===== src/rtl/instr_seq_ctrl_if.sv =====
// Sequencer-to-environment bundle: the fetch-block handshake plus datapath controls and status.
interface instr_seq_ctrl_if #(
  parameter int IW    = 8,
  parameter int JW    = 6,
  parameter int CNT_W = 16
);
  logic             start;
  logic             stall;
  logic [IW-1:0]    instr_code;
  logic             pc_en;
  logic             branch;
  logic [JW-1:0]    jmpaddr;
  logic             alu_op;
  logic [2:0]       rd;
  logic [2:0]       rs;
  logic             reg_we;
  logic             busy;
  logic             halted;
  logic [CNT_W-1:0] retired;

  modport master (
    input  start, stall, instr_code,
    output pc_en, branch, jmpaddr, alu_op, rd, rs, reg_we, busy, halted, retired
  );

  modport slave (
    output start, stall, instr_code,
    input  pc_en, branch, jmpaddr, alu_op, rd, rs, reg_we, busy, halted, retired
  );
endinterface


===== src/rtl/instr_seq_ctrl.sv =====
// Four-cycle instruction sequencer: latches the word in FETCH, decodes it, and fires the
// PC-advance / branch / register-write strobes once per instruction in WB.
module instr_seq_ctrl #(
  parameter int IW    = 8,
  parameter int JW    = 6,
  parameter int CNT_W = 16
) (
  input  logic              clk,
  input  logic              reset,
  instr_seq_ctrl_if.master  bus
);

  typedef enum logic [2:0] {
    S_IDLE,
    S_FETCH,
    S_DECODE,
    S_EXEC,
    S_WB,
    S_HALT
  } state_t;

  state_t           state_q, state_d;
  logic [IW-1:0]    ir_q, ir_d;
  logic [CNT_W-1:0] retired_q, retired_d;
  logic             wb_fire;
  logic [1:0]       op;

  function automatic logic [CNT_W-1:0] sat_inc(input logic [CNT_W-1:0] v);
    return (&v) ? v : v + CNT_W'(1);
  endfunction

  always_ff @(posedge clk) begin
    if (reset) begin
      state_q   <= S_IDLE;
      ir_q      <= '0;
      retired_q <= '0;
    end else begin
      state_q   <= state_d;
      ir_q      <= ir_d;
      retired_q <= retired_d;
    end
  end

  // A stalled WB simply stays in WB with its strobe masked, so the pulse fires exactly once
  // in the first unstalled cycle.
  always_comb begin
    state_d   = state_q;
    ir_d      = ir_q;
    retired_d = retired_q;
    wb_fire   = 1'b0;
    if (!bus.stall) begin
      case (state_q)
        S_IDLE:   if (bus.start) state_d = S_FETCH;
        S_FETCH: begin
          ir_d    = bus.instr_code;
          state_d = S_DECODE;
        end
        S_DECODE: state_d = (ir_q == '1) ? S_HALT : S_EXEC;
        S_EXEC:   state_d = S_WB;
        S_WB: begin
          wb_fire   = 1'b1;
          retired_d = sat_inc(retired_q);
          state_d   = S_FETCH;
        end
        S_HALT:   state_d = S_HALT;
        default:  state_d = S_IDLE;
      endcase
    end
  end

  assign op          = ir_q[IW-1 -: 2];
  assign bus.pc_en   = wb_fire;
  assign bus.branch  = wb_fire && (op == 2'b10);
  assign bus.reg_we  = wb_fire && !op[1];
  assign bus.alu_op  = (op == 2'b01);
  assign bus.rd      = ir_q[5:3];
  assign bus.rs      = ir_q[2:0];
  assign bus.jmpaddr = ir_q[JW-1:0];
  assign bus.busy    = (state_q != S_IDLE) && (state_q != S_HALT);
  assign bus.halted  = (state_q == S_HALT);
  assign bus.retired = retired_q;

endmodule


===== src/flat_wrapper.sv =====
// flat-port wrapper written by rule: the top's interface ports become plain ports
module instr_seq_ctrl_flat 
#(
  parameter int IW    = 8,
  parameter int JW    = 6,
  parameter int CNT_W = 16
)
  (clk, reset, bus_start, bus_stall, bus_instr_code, bus_pc_en, bus_branch, bus_jmpaddr, bus_alu_op, bus_rd, bus_rs, bus_reg_we, bus_busy, bus_halted, bus_retired);
  instr_seq_ctrl_if #(.IW(IW), .JW(JW), .CNT_W(CNT_W)) bus_i ();
  input  logic clk;
  input  logic reset;
  input wire logic [$bits(bus_i.start)-1:0] bus_start;
  input wire logic [$bits(bus_i.stall)-1:0] bus_stall;
  input wire logic [$bits(bus_i.instr_code)-1:0] bus_instr_code;
  output wire logic [$bits(bus_i.pc_en)-1:0] bus_pc_en;
  output wire logic [$bits(bus_i.branch)-1:0] bus_branch;
  output wire logic [$bits(bus_i.jmpaddr)-1:0] bus_jmpaddr;
  output wire logic [$bits(bus_i.alu_op)-1:0] bus_alu_op;
  output wire logic [$bits(bus_i.rd)-1:0] bus_rd;
  output wire logic [$bits(bus_i.rs)-1:0] bus_rs;
  output wire logic [$bits(bus_i.reg_we)-1:0] bus_reg_we;
  output wire logic [$bits(bus_i.busy)-1:0] bus_busy;
  output wire logic [$bits(bus_i.halted)-1:0] bus_halted;
  output wire logic [$bits(bus_i.retired)-1:0] bus_retired;
  assign bus_i.start = bus_start;
  assign bus_i.stall = bus_stall;
  assign bus_i.instr_code = bus_instr_code;
  assign bus_pc_en = bus_i.pc_en;
  assign bus_branch = bus_i.branch;
  assign bus_jmpaddr = bus_i.jmpaddr;
  assign bus_alu_op = bus_i.alu_op;
  assign bus_rd = bus_i.rd;
  assign bus_rs = bus_i.rs;
  assign bus_reg_we = bus_i.reg_we;
  assign bus_busy = bus_i.busy;
  assign bus_halted = bus_i.halted;
  assign bus_retired = bus_i.retired;
  instr_seq_ctrl #(.IW(IW), .JW(JW), .CNT_W(CNT_W)) u_core (.clk(clk), .reset(reset), .bus(bus_i));
endmodule

===== config.mk =====
export PLATFORM = asap7
export DESIGN_NAME = instr_seq_ctrl_flat
export DESIGN_NICKNAME = d
export VERILOG_FILES = /design/src/rtl/instr_seq_ctrl_if.sv /design/src/rtl/instr_seq_ctrl.sv /design/src/flat_wrapper.sv
export SDC_FILE = /design/constraint.sdc
export NUM_CORES = 1
export LEC_CHECK = 0
export BUFFER_PORTS_ARGS = -buffer_cell BUFx2_ASAP7_75t_R
export CAP_MARGIN = 20
export CORE_ASPECT_RATIO = 1.5
export CORE_MARGIN = 1
export CORE_UTILIZATION = 54
export CORNER = TC
export CTS_CLUSTER_SIZE = 24
export DETAILED_ROUTE_END_ITERATION = 8
export PLACE_DENSITY_LB_ADDON = 0.3
export SKIP_CTS_REPAIR_TIMING = 1
export SYNTH_ARGS = -nofsm -noshare
export SYNTH_HDL_FRONTEND = slang
export SYNTH_SLANG_ARGS = --single-unit

===== constraint.sdc =====
# times in ps, capacitances in fF
create_clock -name clk -period 280 [get_ports clk]
set_input_delay 56 -clock clk [delete_from_list [all_inputs] [get_ports clk]]
set_output_delay 56 -clock clk [all_outputs]
set_load 2 [all_outputs]

# Yosys cells after proc, flatten, opt, wreduce, memory -nomap -nowiden
# Cells that the tools add are included.
word_totals:
  regBits: 27
  input_bits: 12
  out_inout_bits: 34
  wordCells: 31
op_classes:
  n_addsub: 1
  n_eq_ne: 10
  muxes: 5
  n_bitwise: 2
  n_reduce_logical: 10
ops:
  columns: ["op", "count"]
  rows:
  - ["$pmux 3 s6", 1]
  - ["$add 16x1->16 const B", 1]
  - ["$reduce_and 16->1", 1]
  - ["$eq 8x8->1 const B", 1]
  - ["$eq 3x2->1 const B", 2]
  - ["$eq 3x3->1 const B", 2]
  - ["$mux 3", 2]
  - ["$reduce_and 2->1", 2]
  - ["$eq 3x1->1 const B", 1]
  - ["$logic_and 1x1->1", 3]
  - ["$logic_not 3->1", 1]
  - ["$ne 3x3->1 const B", 1]
  - ["$reduce_and 3->1", 1]
  - ["$reduce_bool 3->1", 1]
  - ["$eq 2x1->1 const B", 1]
  - ["$eq 2x2->1 const B", 1]
  - ["$mux 1", 2]
  - ["$ne 2x2->1 const B", 1]
  - ["$not 1->1", 2]
  - ["$logic_not 1->1", 1]

# Depth between registers and ports, before layout
# Gate-level depths: netlist (run 1).
depth:
  depth_word: 4
  ltp_mapped: 7
  depth_no_buf: 4

# Least setup slack after synthesis (run 1)
# Ideal clock, no wire load.
synth_path:
  path_kind: "flip-flop to flip-flop"
  from: "reg u_core.state_q[2]"
  to: "reg u_core.ir_q[6]"
  setup_time_ps: 20.1
  t_arrival_ps: 243.1
  required_ps: 259.9
  slack_ps: 16.8
  stages_incl_launch_ff: 7
  n_path_buf: 2
  synth_period_minus_slack_ps: 263.2
  cell_sequence: "DFFHQNx1 > INVx1 > OR4x1 > BUFx2 > BUFx2 > NAND2x1 > OA211x2"
synth_via:
  elab_chain_cells: 2
synth_rtl:
  columns: ["item", "line_no", "rtl"]
  rows:
  - ["start, declared", "instr_seq_ctrl.sv:22", "state_t state_q, state_d;"]
  - ["start signal, assigned", "instr_seq_ctrl.sv:38", "state_q <= state_d;"]
  - ["$eq 3x1->1", "instr_seq_ctrl.sv:52", "case (state_q)"]
  - ["$reduce_and 2->1 (no line)", null, null]
  - ["end signal, assigned", "instr_seq_ctrl.sv:39", "ir_q <= ir_d;"]
  - ["end, declared", "instr_seq_ctrl.sv:23", "logic [IW-1:0] ir_q, ir_d;"]
# Every way passes these cells.
# A chain may end at the register's enable or synchronous reset.

# Final worst setup path (run 1)
layout_path:
  from: "reg u_core.state_q[0]"
  to: "out bus_busy"
layout_via:
  elab_chain_cells: 2
  elab_cells_between_ends: 3
  classes_between: "eq/ne: 1; reduce/logical: 2"
layout_rtl:
  columns: ["item", "line_no", "rtl"]
  rows:
  - ["$ne 3x3->1 / $reduce_bool 3->1 (equally long branches)", "instr_seq_ctrl.sv:79", "assign bus.busy = (state_q != S_IDLE) && (state_q != S_HALT);"]
  - ["$logic_and 1x1->1 *", "instr_seq_ctrl.sv:79", null]
  - ["end, declared", "flat_wrapper.sv:22", "output wire logic [$bits(bus_i.busy)-1:0] bus_busy;"]
# Every way passes the cells marked *; elsewhere a longest branch is shown, timed or not.

==> results_dict.tcl, run 1 <==
set metrics [dict create \
    status "finished, violations left" \
    violations "setup timing" \
    dp_slack_ps 14.3 \
    crit_slowest_cell "DFFHQNx1" \
    grt_overflow 0 \
    grt_pass1_wl_um 760 \
    die_height_um 10.1 \
    drt.antenna.violating_nets 0 \
    cts_tree "built" \
    stdcell_area_um2 29.6 \
    final_hold_viol_count 0 \
    io_pins 46 \
    cts-root-buf "BUFx2" \
    synth.most_common_cell "INVx1" \
    clk_pin_slew_ps 51 \
    hp-class "primary input to flip-flop" \
    dp_cells 290 \
    initial_core_util_pct 56.6 \
    fillers 224 \
    grt_setup_unrepaired "true" \
    dp_hpwl_um 386 \
    ys.flop_type "DFFHQNx1" \
    vdd_drop_max_mv 6.08 \
    critPathArrivalTime_ps 226 \
    ys_async_sr_fraction_pct 0 \
    wl_per_cell_um 1.61 \
    cp_data_required_time_ps 224 \
    multi_input_area_um2 12.3 \
    cpMostUsedCell "BUFx3" \
    grt_max_degree 18 \
    synthTopCellsByCount "30 x INVx1, 27 x DFFHQNx1, 22 x BUFx2" \
    maxCapViolations 0 \
    reg2reg_slack_ps 11 \
    num_antenna_cells 0 \
    port_buffers 45 \
    route.final.wire_length_um 479 \
    p_leak_nw 29.4 \
    grt_usage_pct 8.09 \
    tns_ps -3.35 \
    syn-instance-count 193 \
    gp_congestion 0.528 \
    syn-cell-area_um2 23.7 \
    max_freq_ghz 3.54 \
    yosys.area.top_type "DFFHQNx1" \
    synth_area_leaders "DFFHQNx1 33%, AO31x2 6.9%, BUFx2 6.8%" \
    htree_num_levels 1 \
    seq_area_um2 7.87 \
    rows 29 \
    dr.pass1.iters 2 \
    worstMarginPinSlew_ps 74.6 \
    cp_cell_sequence "BUFx3 > XNOR2x2 > NAND2x1 > BUFx3" \
    post-route-min-period_ps 282 \
    path_class "flip-flop to output pin" \
    drt_iter0_markers 43 \
    instances_no_fill 298 \
    vias 1821 \
    drc 0 \
    worst_setup_path_end_kind "output pin" \
    clock_latency_ps 54 \
    critPathMaxStageDelay_ps 78 \
    fin_skew_ps 7.13 \
    ys_types 28 \
    grt_pass1_vias 1834 \
    avgSynthCellArea_um2 0.123 \
    seq_area_frac_synth_pct 33.3 \
    finalSetupViolations 2 \
    nets 253 \
    die_x_um 7.41 \
    core_area_um2 41.9 \
    dieArea_um2 74.9 \
    period_share_pct 101 \
    numClockSinks 27 \
    clock_path_buffers 2 \
    synth-seq-cells 27 \
    cts_made_buffers 3 \
    final_util_pct 70.6 \
    syn_nets 205 \
    max-slew-margin-rel_pct 76.7 \
    viasPerCell 6.11 \
    p_per_area_nw_per_um2 7770 \
    crit_path_max_fanout 6 \
    placed_area_um2 28.4 \
    netlist.area_leader.share_pct 33.3 \
    critPathLaunchType "flip-flop" \
    setup_slack_ps -2.41 \
    report.final.slew_viol_count 0 \
    yosysWarnings 1 \
    drive_above_1_share_pct 45.0 \
    area_growth_pct 24.9 \
]
## power breakdown
part / switching (mW) / total (mW) / internal [mW]
registers: 0.00313 / 0.120 / 0.117
logic: 0.0128 / 0.0261 / 0.0132
clock network: 0.0370 / 0.0834 / 0.0465
total: 0.0529 / 0.230 / 0.177
## critical path, delay by kind of cell (launching register included)
family	cells	cell delay (ps)
and+or+nand+nor	1	10
DFF	1	78
buffers and inverters	2	50
xor gates and xnor gates	1	36
## path summary, 6_finish.rpt
| check | depth (start not counted) | endpoint | start |
|---|---|---|---|
| worst min register to register | 2 | u_core.bus.retired[6] | u_core.bus.retired[6] |
| worst min-delay path | 2 | u_core.state_q[2] | reset |
| worst max-delay path | 4 | bus_busy | u_core.state_q[0] |
| worst max register to register | 4 | u_core.bus.retired[12] | u_core.bus.retired[14] |
## per-stage QoR
step / power (mW) / hold slack [ps]
floorplan: 0.145 / 58.5
global placement: 0.151 / 70.0
detailed placement: 0.151 / 70.0
CTS: 0.229 / 13.4
global route: 0.234 / 13.0
finish: 0.230 / 13.0
## sequential cells by signal, indices dropped and copies added (netlist names)
register	cells
u_core.bus.retired	16
u_core.ir_q	8
u_core.state_q	3
## cell type report
cell class                      count  share of cell area, %
Inverter                           30                   4.49
Timing Repair Buffer               70                   19.2
Multi-Input combinational cell    109                   41.8
Sequential cell                    27                   26.6
Tap cell                           58                   5.72
Clock buffer                        4                   2.22
## layout by cell type (no fill, tap or decap)
cell type   n
AND4x2      1
BUFx24      1
OR2x2       1
DFFHQNx1   27
AND4x1      4
INVx2       1
AND2x2      4
AO31x2      7
BUFx6f      2
NOR3x1      3
NOR2x1     12
BUFx4f      1
BUFx3      26
AO22x1      1
BUFx2      44
OA211x2    11
OAI21x1     1
AND3x1     10
XNOR2x2     1
OA21x2      5
OR3x1       6
OR4x1       7
AND5x1      4
OA31x2      2
AND3x2      1
OR5x1       4
AO21x1      6
AOI21x1     3
AOI211x1    2
NAND3x1     1
NAND2x1    12
INVx1      29
## per-layer routing
layer | wire [um] | vias to the layer above | track usage [%]
M3 | 274 | 94 | 18.8
M5 | 17 | 0 | 2.47
M7 | 0 | - | 0
M1 | - | 745 | -
M4 | 45 | 22 | 3.63
M6 | 0 | 0 | 0
M2 | 141 | 960 | 13.8
## cells by family (layout without fill, tap and decap cells)
family / after synthesis / count (layout) / synth area share [%]
flops: 27 / 27 / 33.3
buf+inv: 57 / 104 / 14.7
simple gates: 70 / 70 / 28.9
compound gates: 38 / 38 / 22.5
xor+xnor: 1 / 1 / 0.677
Note: power is estimated with default switching activity, not from simulation.
==> inputs of run 2 (changes only) <==
--- a/config.mk
+++ b/config.mk
@@ -10,9 +10,11 @@
 export CORE_ASPECT_RATIO = 1.5
 export CORE_MARGIN = 1
-export CORE_UTILIZATION = 54
+export CORE_UTILIZATION = 55
 export CORNER = TC
+export CTS_BUF_LIST = BUFx2_ASAP7_75t_R
 export CTS_CLUSTER_SIZE = 24
 export DETAILED_ROUTE_END_ITERATION = 8
 export PLACE_DENSITY_LB_ADDON = 0.3
+export RECOVER_POWER = 25
 export SKIP_CTS_REPAIR_TIMING = 1
 export SYNTH_ARGS = -nofsm -noshare
==> constraint.sdc (replaced) <==
# times in ps, capacitances in fF
create_clock -name clk -period 280 [get_ports clk]
set_input_delay 42 -clock clk [delete_from_list [all_inputs] [get_ports clk]]
set_output_delay 42 -clock clk [all_outputs]
set_load 2 [all_outputs]
==> results_dict.tcl, run 2 (synthesis results as in run 1) <==
set metrics [dict create \
    fillers 241 \
    r2r-start "u_core.bus.retired[14]" \
    max-slew-margin-rel_pct 76.2 \
    mostFrequentLayoutCell "BUFx2" \
    reg2reg_slack_ps 9 \
    port_buffers 45 \
    wl_m2_um 156 \
    grt_setup_unrepaired "true" \
    initial_core_util_pct 57.1 \
    die_x_um 7.36 \
    die_height_um 10.0 \
    critPathArrivalTime_ps 232 \
    p_per_area_nw_per_um2 6720 \
    seq_area_um2 7.87 \
    maxCapViolations 0 \
    drt.antenna.violating_nets 0 \
    multi_input_area_um2 12.3 \
    placed_area_um2 28.2 \
    hp-class "primary input to flip-flop" \
    wl_m4_um 41 \
    htree_num_levels 1 \
    period_share_pct 97.8 \
    final_hold_viol_count 0 \
    gp_congestion 0.540 \
    clock_latency_ps 52 \
    pwr-share-comb_pct 14.6 \
    drc 0 \
    grt_overflow 0 \
    max_freq_ghz 3.65 \
    p_clk_share_pct 24.5 \
    grt_pass1_vias 1850 \
    clock_path_buffers 2 \
    power.switching_uw 50.3 \
    p_seq_share_pct 60.9 \
    post-route-min-period_ps 274 \
    p_sw_share_pct 25.6 \
    clk_pin_slew_ps 45 \
    p_leak_nw 28.6 \
    grt_usage_pct 8.30 \
    fin_skew_ps 4.56 \
    worstMarginPinSlew_ps 76.2 \
    core_area_um2 41.4 \
    dieArea_um2 73.8 \
    area_growth_pct 23.5 \
    final_cell_mix "48 x BUFx2, 29 x INVx1, 27 x BUFx3, 27 x DFFHQNx1" \
    critPathLaunchType "flip-flop" \
    cts-root-buf "BUFx2" \
    intPower_uw 146 \
    wl_per_cell_um 1.67 \
    cts_tree "built" \
    vdd_drop_max_mv 4.02 \
    crit_path_max_fanout 4 \
    final_util_pct 70.6 \
    dp_slack_ps 14.5 \
    hold_start "reset" \
    stdcell_area_um2 29.2 \
    r2r_end "u_core.bus.retired[10]" \
    r2r_cells 4 \
    route.final.wire_length_um 501 \
    cts_made_buffers 3 \
    numClockSinks 27 \
    worst_setup_path_end_kind "output pin" \
    path_class "flip-flop to output pin" \
    dr.pass1.iters 2 \
    grt_max_degree 18 \
    viasPerCell 6.22 \
    io_pins 46 \
    wl_m3_um 282 \
    holdPathEnd "u_core.state_q[2]" \
    num_antenna_cells 0 \
    rows 29 \
    setup_slack_ps 6.16 \
    holdPathStages 2 \
    vias 1867 \
    status "complete, no violations" \
    report.final.slew_viol_count 0 \
    drt_iter0_markers 34 \
    largest_reg_flops 16 \
    finalSetupViolations 0 \
    drive_above_1_share_pct 45.5 \
    nets 255 \
    cp_data_required_time_ps 238 \
    dp_hpwl_um 404 \
    grt_pass1_wl_um 779 \
]
[run 2: cell count changes in the layout (fill, tap and decap cells not counted), sizes merged]
| cell | change |
|---|---|
| BUF | +2 |
[run 2: power by group through the flow]
stage               sequential, mW  clock [mW]  combinational, mW
floorplan                    0.124           0             0.0208
global placement             0.125           0             0.0254
detailed placement           0.125           0             0.0258
CTS                          0.120      0.0488             0.0259
global route                 0.120      0.0522             0.0297
finish                       0.120      0.0482             0.0286
[run 2: worst max path at each step]
stage	slack (ps)	startpoint	to
after CTS	-14	u_core.state_q[0]	bus_branch
after detailed placement	14	u_core.bus.retired[14]	u_core.bus.retired[12]
after global routing	-2	u_core.state_q[0]	bus_branch
after global placement	21	u_core.bus.retired[14]	u_core.bus.retired[12]
final	6	u_core.state_q[0]	bus_branch
after floorplan	17	u_core.state_q[2]	u_core.ir_q[6]
[run 2: cell type report]
type / count / share of cell area (%)
inverters: 30 / 4.54
flip-flops and latches: 27 / 26.9
repair buffers: 72 / 19.5
clock buffers: 4 / 0.997
multi-input cells: 109 / 42.2
well taps: 58 / 5.78
[run 2: layer usage]
metal	GRT usage, %	share of wire [%]
M2	13.8	31
M3	19.4	56
M4	3.53	8.2
M5	2.95	4.0
M6	0	0
M7	0	0
[run 2: stage by stage]
stage	TNS [ps]	power (mW)	cells	hold WS, ps
finish	0	0.197	300	4.62
global route	-1.62	0.202	300	2.41
CTS	-26.5	0.195	292	2.85
detailed placement	0	0.151	288	66.9
global placement	0	0.151	288	66.9
floorplan	0	0.145	193	58.5
[run 2: critical path: stages, from the launching register on]
cell	delay [ps]
DFFHQNx1	67
BUFx3	25
AND4x2	41
AND3x1	27
BUFx3	19
==> inputs of run 3 (changes only) <==
REMOVE_ABC_BUFFERS = 1   (was unset)
SETUP_SLACK_MARGIN = 10.0   (was unset)
==> results_dict.tcl, run 3 (synthesis results as in run 1) <==
set metrics [dict create \
    path_class "flip-flop to output pin" \
    cts-root-buf "BUFx2" \
    status "finished, violations left" \
    vias 1826 \
    final_cell_mix "48 x BUFx2, 29 x INVx1, 27 x DFFHQNx1" \
    cp_data_required_time_ps 238 \
    grt_pass1_wl_um 801 \
    p_per_area_nw_per_um2 6770 \
    period_share_pct 101 \
    drt.antenna.violating_nets 0 \
    tns_ps -2.87 \
    core_area_um2 41.4 \
    htree_num_levels 1 \
    viasPerCell 6.13 \
    final_hold_viol_count 0 \
    clk_pin_slew_ps 46 \
    grt_overflow 0 \
    grt_pass1_vias 1846 \
    r2r-start "u_core.bus.retired[13]" \
    power.switching_uw 51.0 \
    initial_core_util_pct 57.1 \
    grt_setup_unrepaired "true" \
    hold_slack_ps 4.83 \
    grt_util_m3_pct 18.9 \
    cts_tree "built" \
    worstMarginPinSlew_ps 85.6 \
    post-route-min-period_ps 283 \
    dp_hpwl_um 394 \
    dr.pass1.iters 3 \
    clock_latency_ps 53 \
    maxCapViolations 0 \
    dieArea_um2 73.8 \
    critPathArrivalTime_ps 241 \
    crit_path_max_fanout 5 \
    p_leak_nw 28.3 \
    crit_slowest_cell "DFFHQNx1" \
    die_x_um 7.36 \
    p_clk_share_pct 24.8 \
    nets 253 \
    largest_reg_flops 16 \
    fin_skew_ps 5.49 \
    critPathLaunch "u_core.state_q[1]" \
    pwr-share-comb_pct 14.4 \
    mostFrequentLayoutCell "BUFx2" \
    grt_max_degree 18 \
    num_antenna_cells 0 \
    drive_above_1_share_pct 45.0 \
    critPathLaunchType "flip-flop" \
    cpMostUsedCell "BUFx3" \
    critPathMaxStageDelay_ps 71 \
    route.final.wire_length_um 496 \
    drt_iter0_markers 39 \
    die_height_um 10.0 \
    r2r_end "u_core.bus.retired[8]" \
    wl_per_cell_um 1.66 \
    report.final.slew_viol_count 0 \
    seq_area_um2 7.87 \
    rows 29 \
    worst_setup_path_end_kind "output pin" \
    crit_end "bus_branch" \
    max-slew-margin-rel_pct 73.3 \
    io_pins 46 \
    multi_input_area_um2 12.3 \
    reg2reg_slack_ps 16 \
    max_freq_ghz 3.54 \
    p_seq_share_pct 60.8 \
    p_sw_share_pct 25.9 \
    cp_cell_sequence "BUFx3 > AND4x2 > AND3x1 > BUFx3" \
    instances_no_fill 298 \
    drc 0 \
    intPower_uw 146 \
    violations "setup timing" \
    power.total_uw 197 \
    vdd_drop_max_mv 3.45 \
    area_growth_pct 22.8 \
    hp-class "primary input to flip-flop" \
    port_buffers 45 \
    dp_cells 287 \
    finalSetupViolations 1 \
    fillers 217 \
    clock_path_buffers 2 \
    cts_made_buffers 3 \
    busiest_layer "M3" \
    numClockSinks 27 \
    gp_congestion 0.532 \
    r2r_cells 4 \
    setup_slack_ps -2.87 \
    grt_usage_pct 8.36 \
    final_util_pct 70.2 \
    grtUsagem4_pct 3.35 \
    grt_use_m2_pct 15.0 \
]
==> run 3: worst min path at each step <==
stage                                      start                endpoint  slack, ps  depth (start not counted)
after global routing                       reset       u_core.state_q[2]          5                          2
after CTS                                  reset       u_core.state_q[2]          4                          2
final                                      reset       u_core.state_q[2]          5                          2
after floorplan                            reset       u_core.state_q[2]         37                          1
after detailed placement  u_core.bus.retired[10]  u_core.bus.retired[10]         66                          1
after global placement    u_core.bus.retired[10]  u_core.bus.retired[10]         66                          1
==> run 3: layer usage <==
layer	vias up	wire [um]
M1	745	-
M2	950	153
M3	106	274
M4	25	45
M5	0	21
M6	0	0
M7	-	0
==> run 3: stage by stage <==
stage	setup WS [ps]	area, um^2
global route	-8.13	29.1
finish	-2.87	29.1
global placement	22.5	28.1
detailed placement	14.3	28.1
CTS	-20.3	28.4
floorplan	5.40	21.5
==> run 3: worst max-delay path: cells and delay by family, from the launching register on <==
family	cells	cell delay [ps]
flops	1	71
buf+inv	2	46
simple gates	2	70
==> run 3: power by group through the flow <==
stage / sequential (mW) / combinational [mW] / clock [mW]
2_1_floorplan: 0.126 / 0.0144 / 0
3_3_place_gp: 0.125 / 0.0253 / 0
3_5_place_dp: 0.125 / 0.0257 / 0
4_1_cts: 0.120 / 0.0259 / 0.0487
5_1_grt: 0.120 / 0.0296 / 0.0516
6_report: 0.120 / 0.0283 / 0.0489
==> run 3: final cells by class <==
cell class	instances	area share [%]
Tap cell	58	5.82
Inverter	30	4.56
Clock buffer	4	1.00
Multi-Input combinational cell	109	42.5
Sequential cell	27	27.1
Timing Repair Buffer	70	19.1
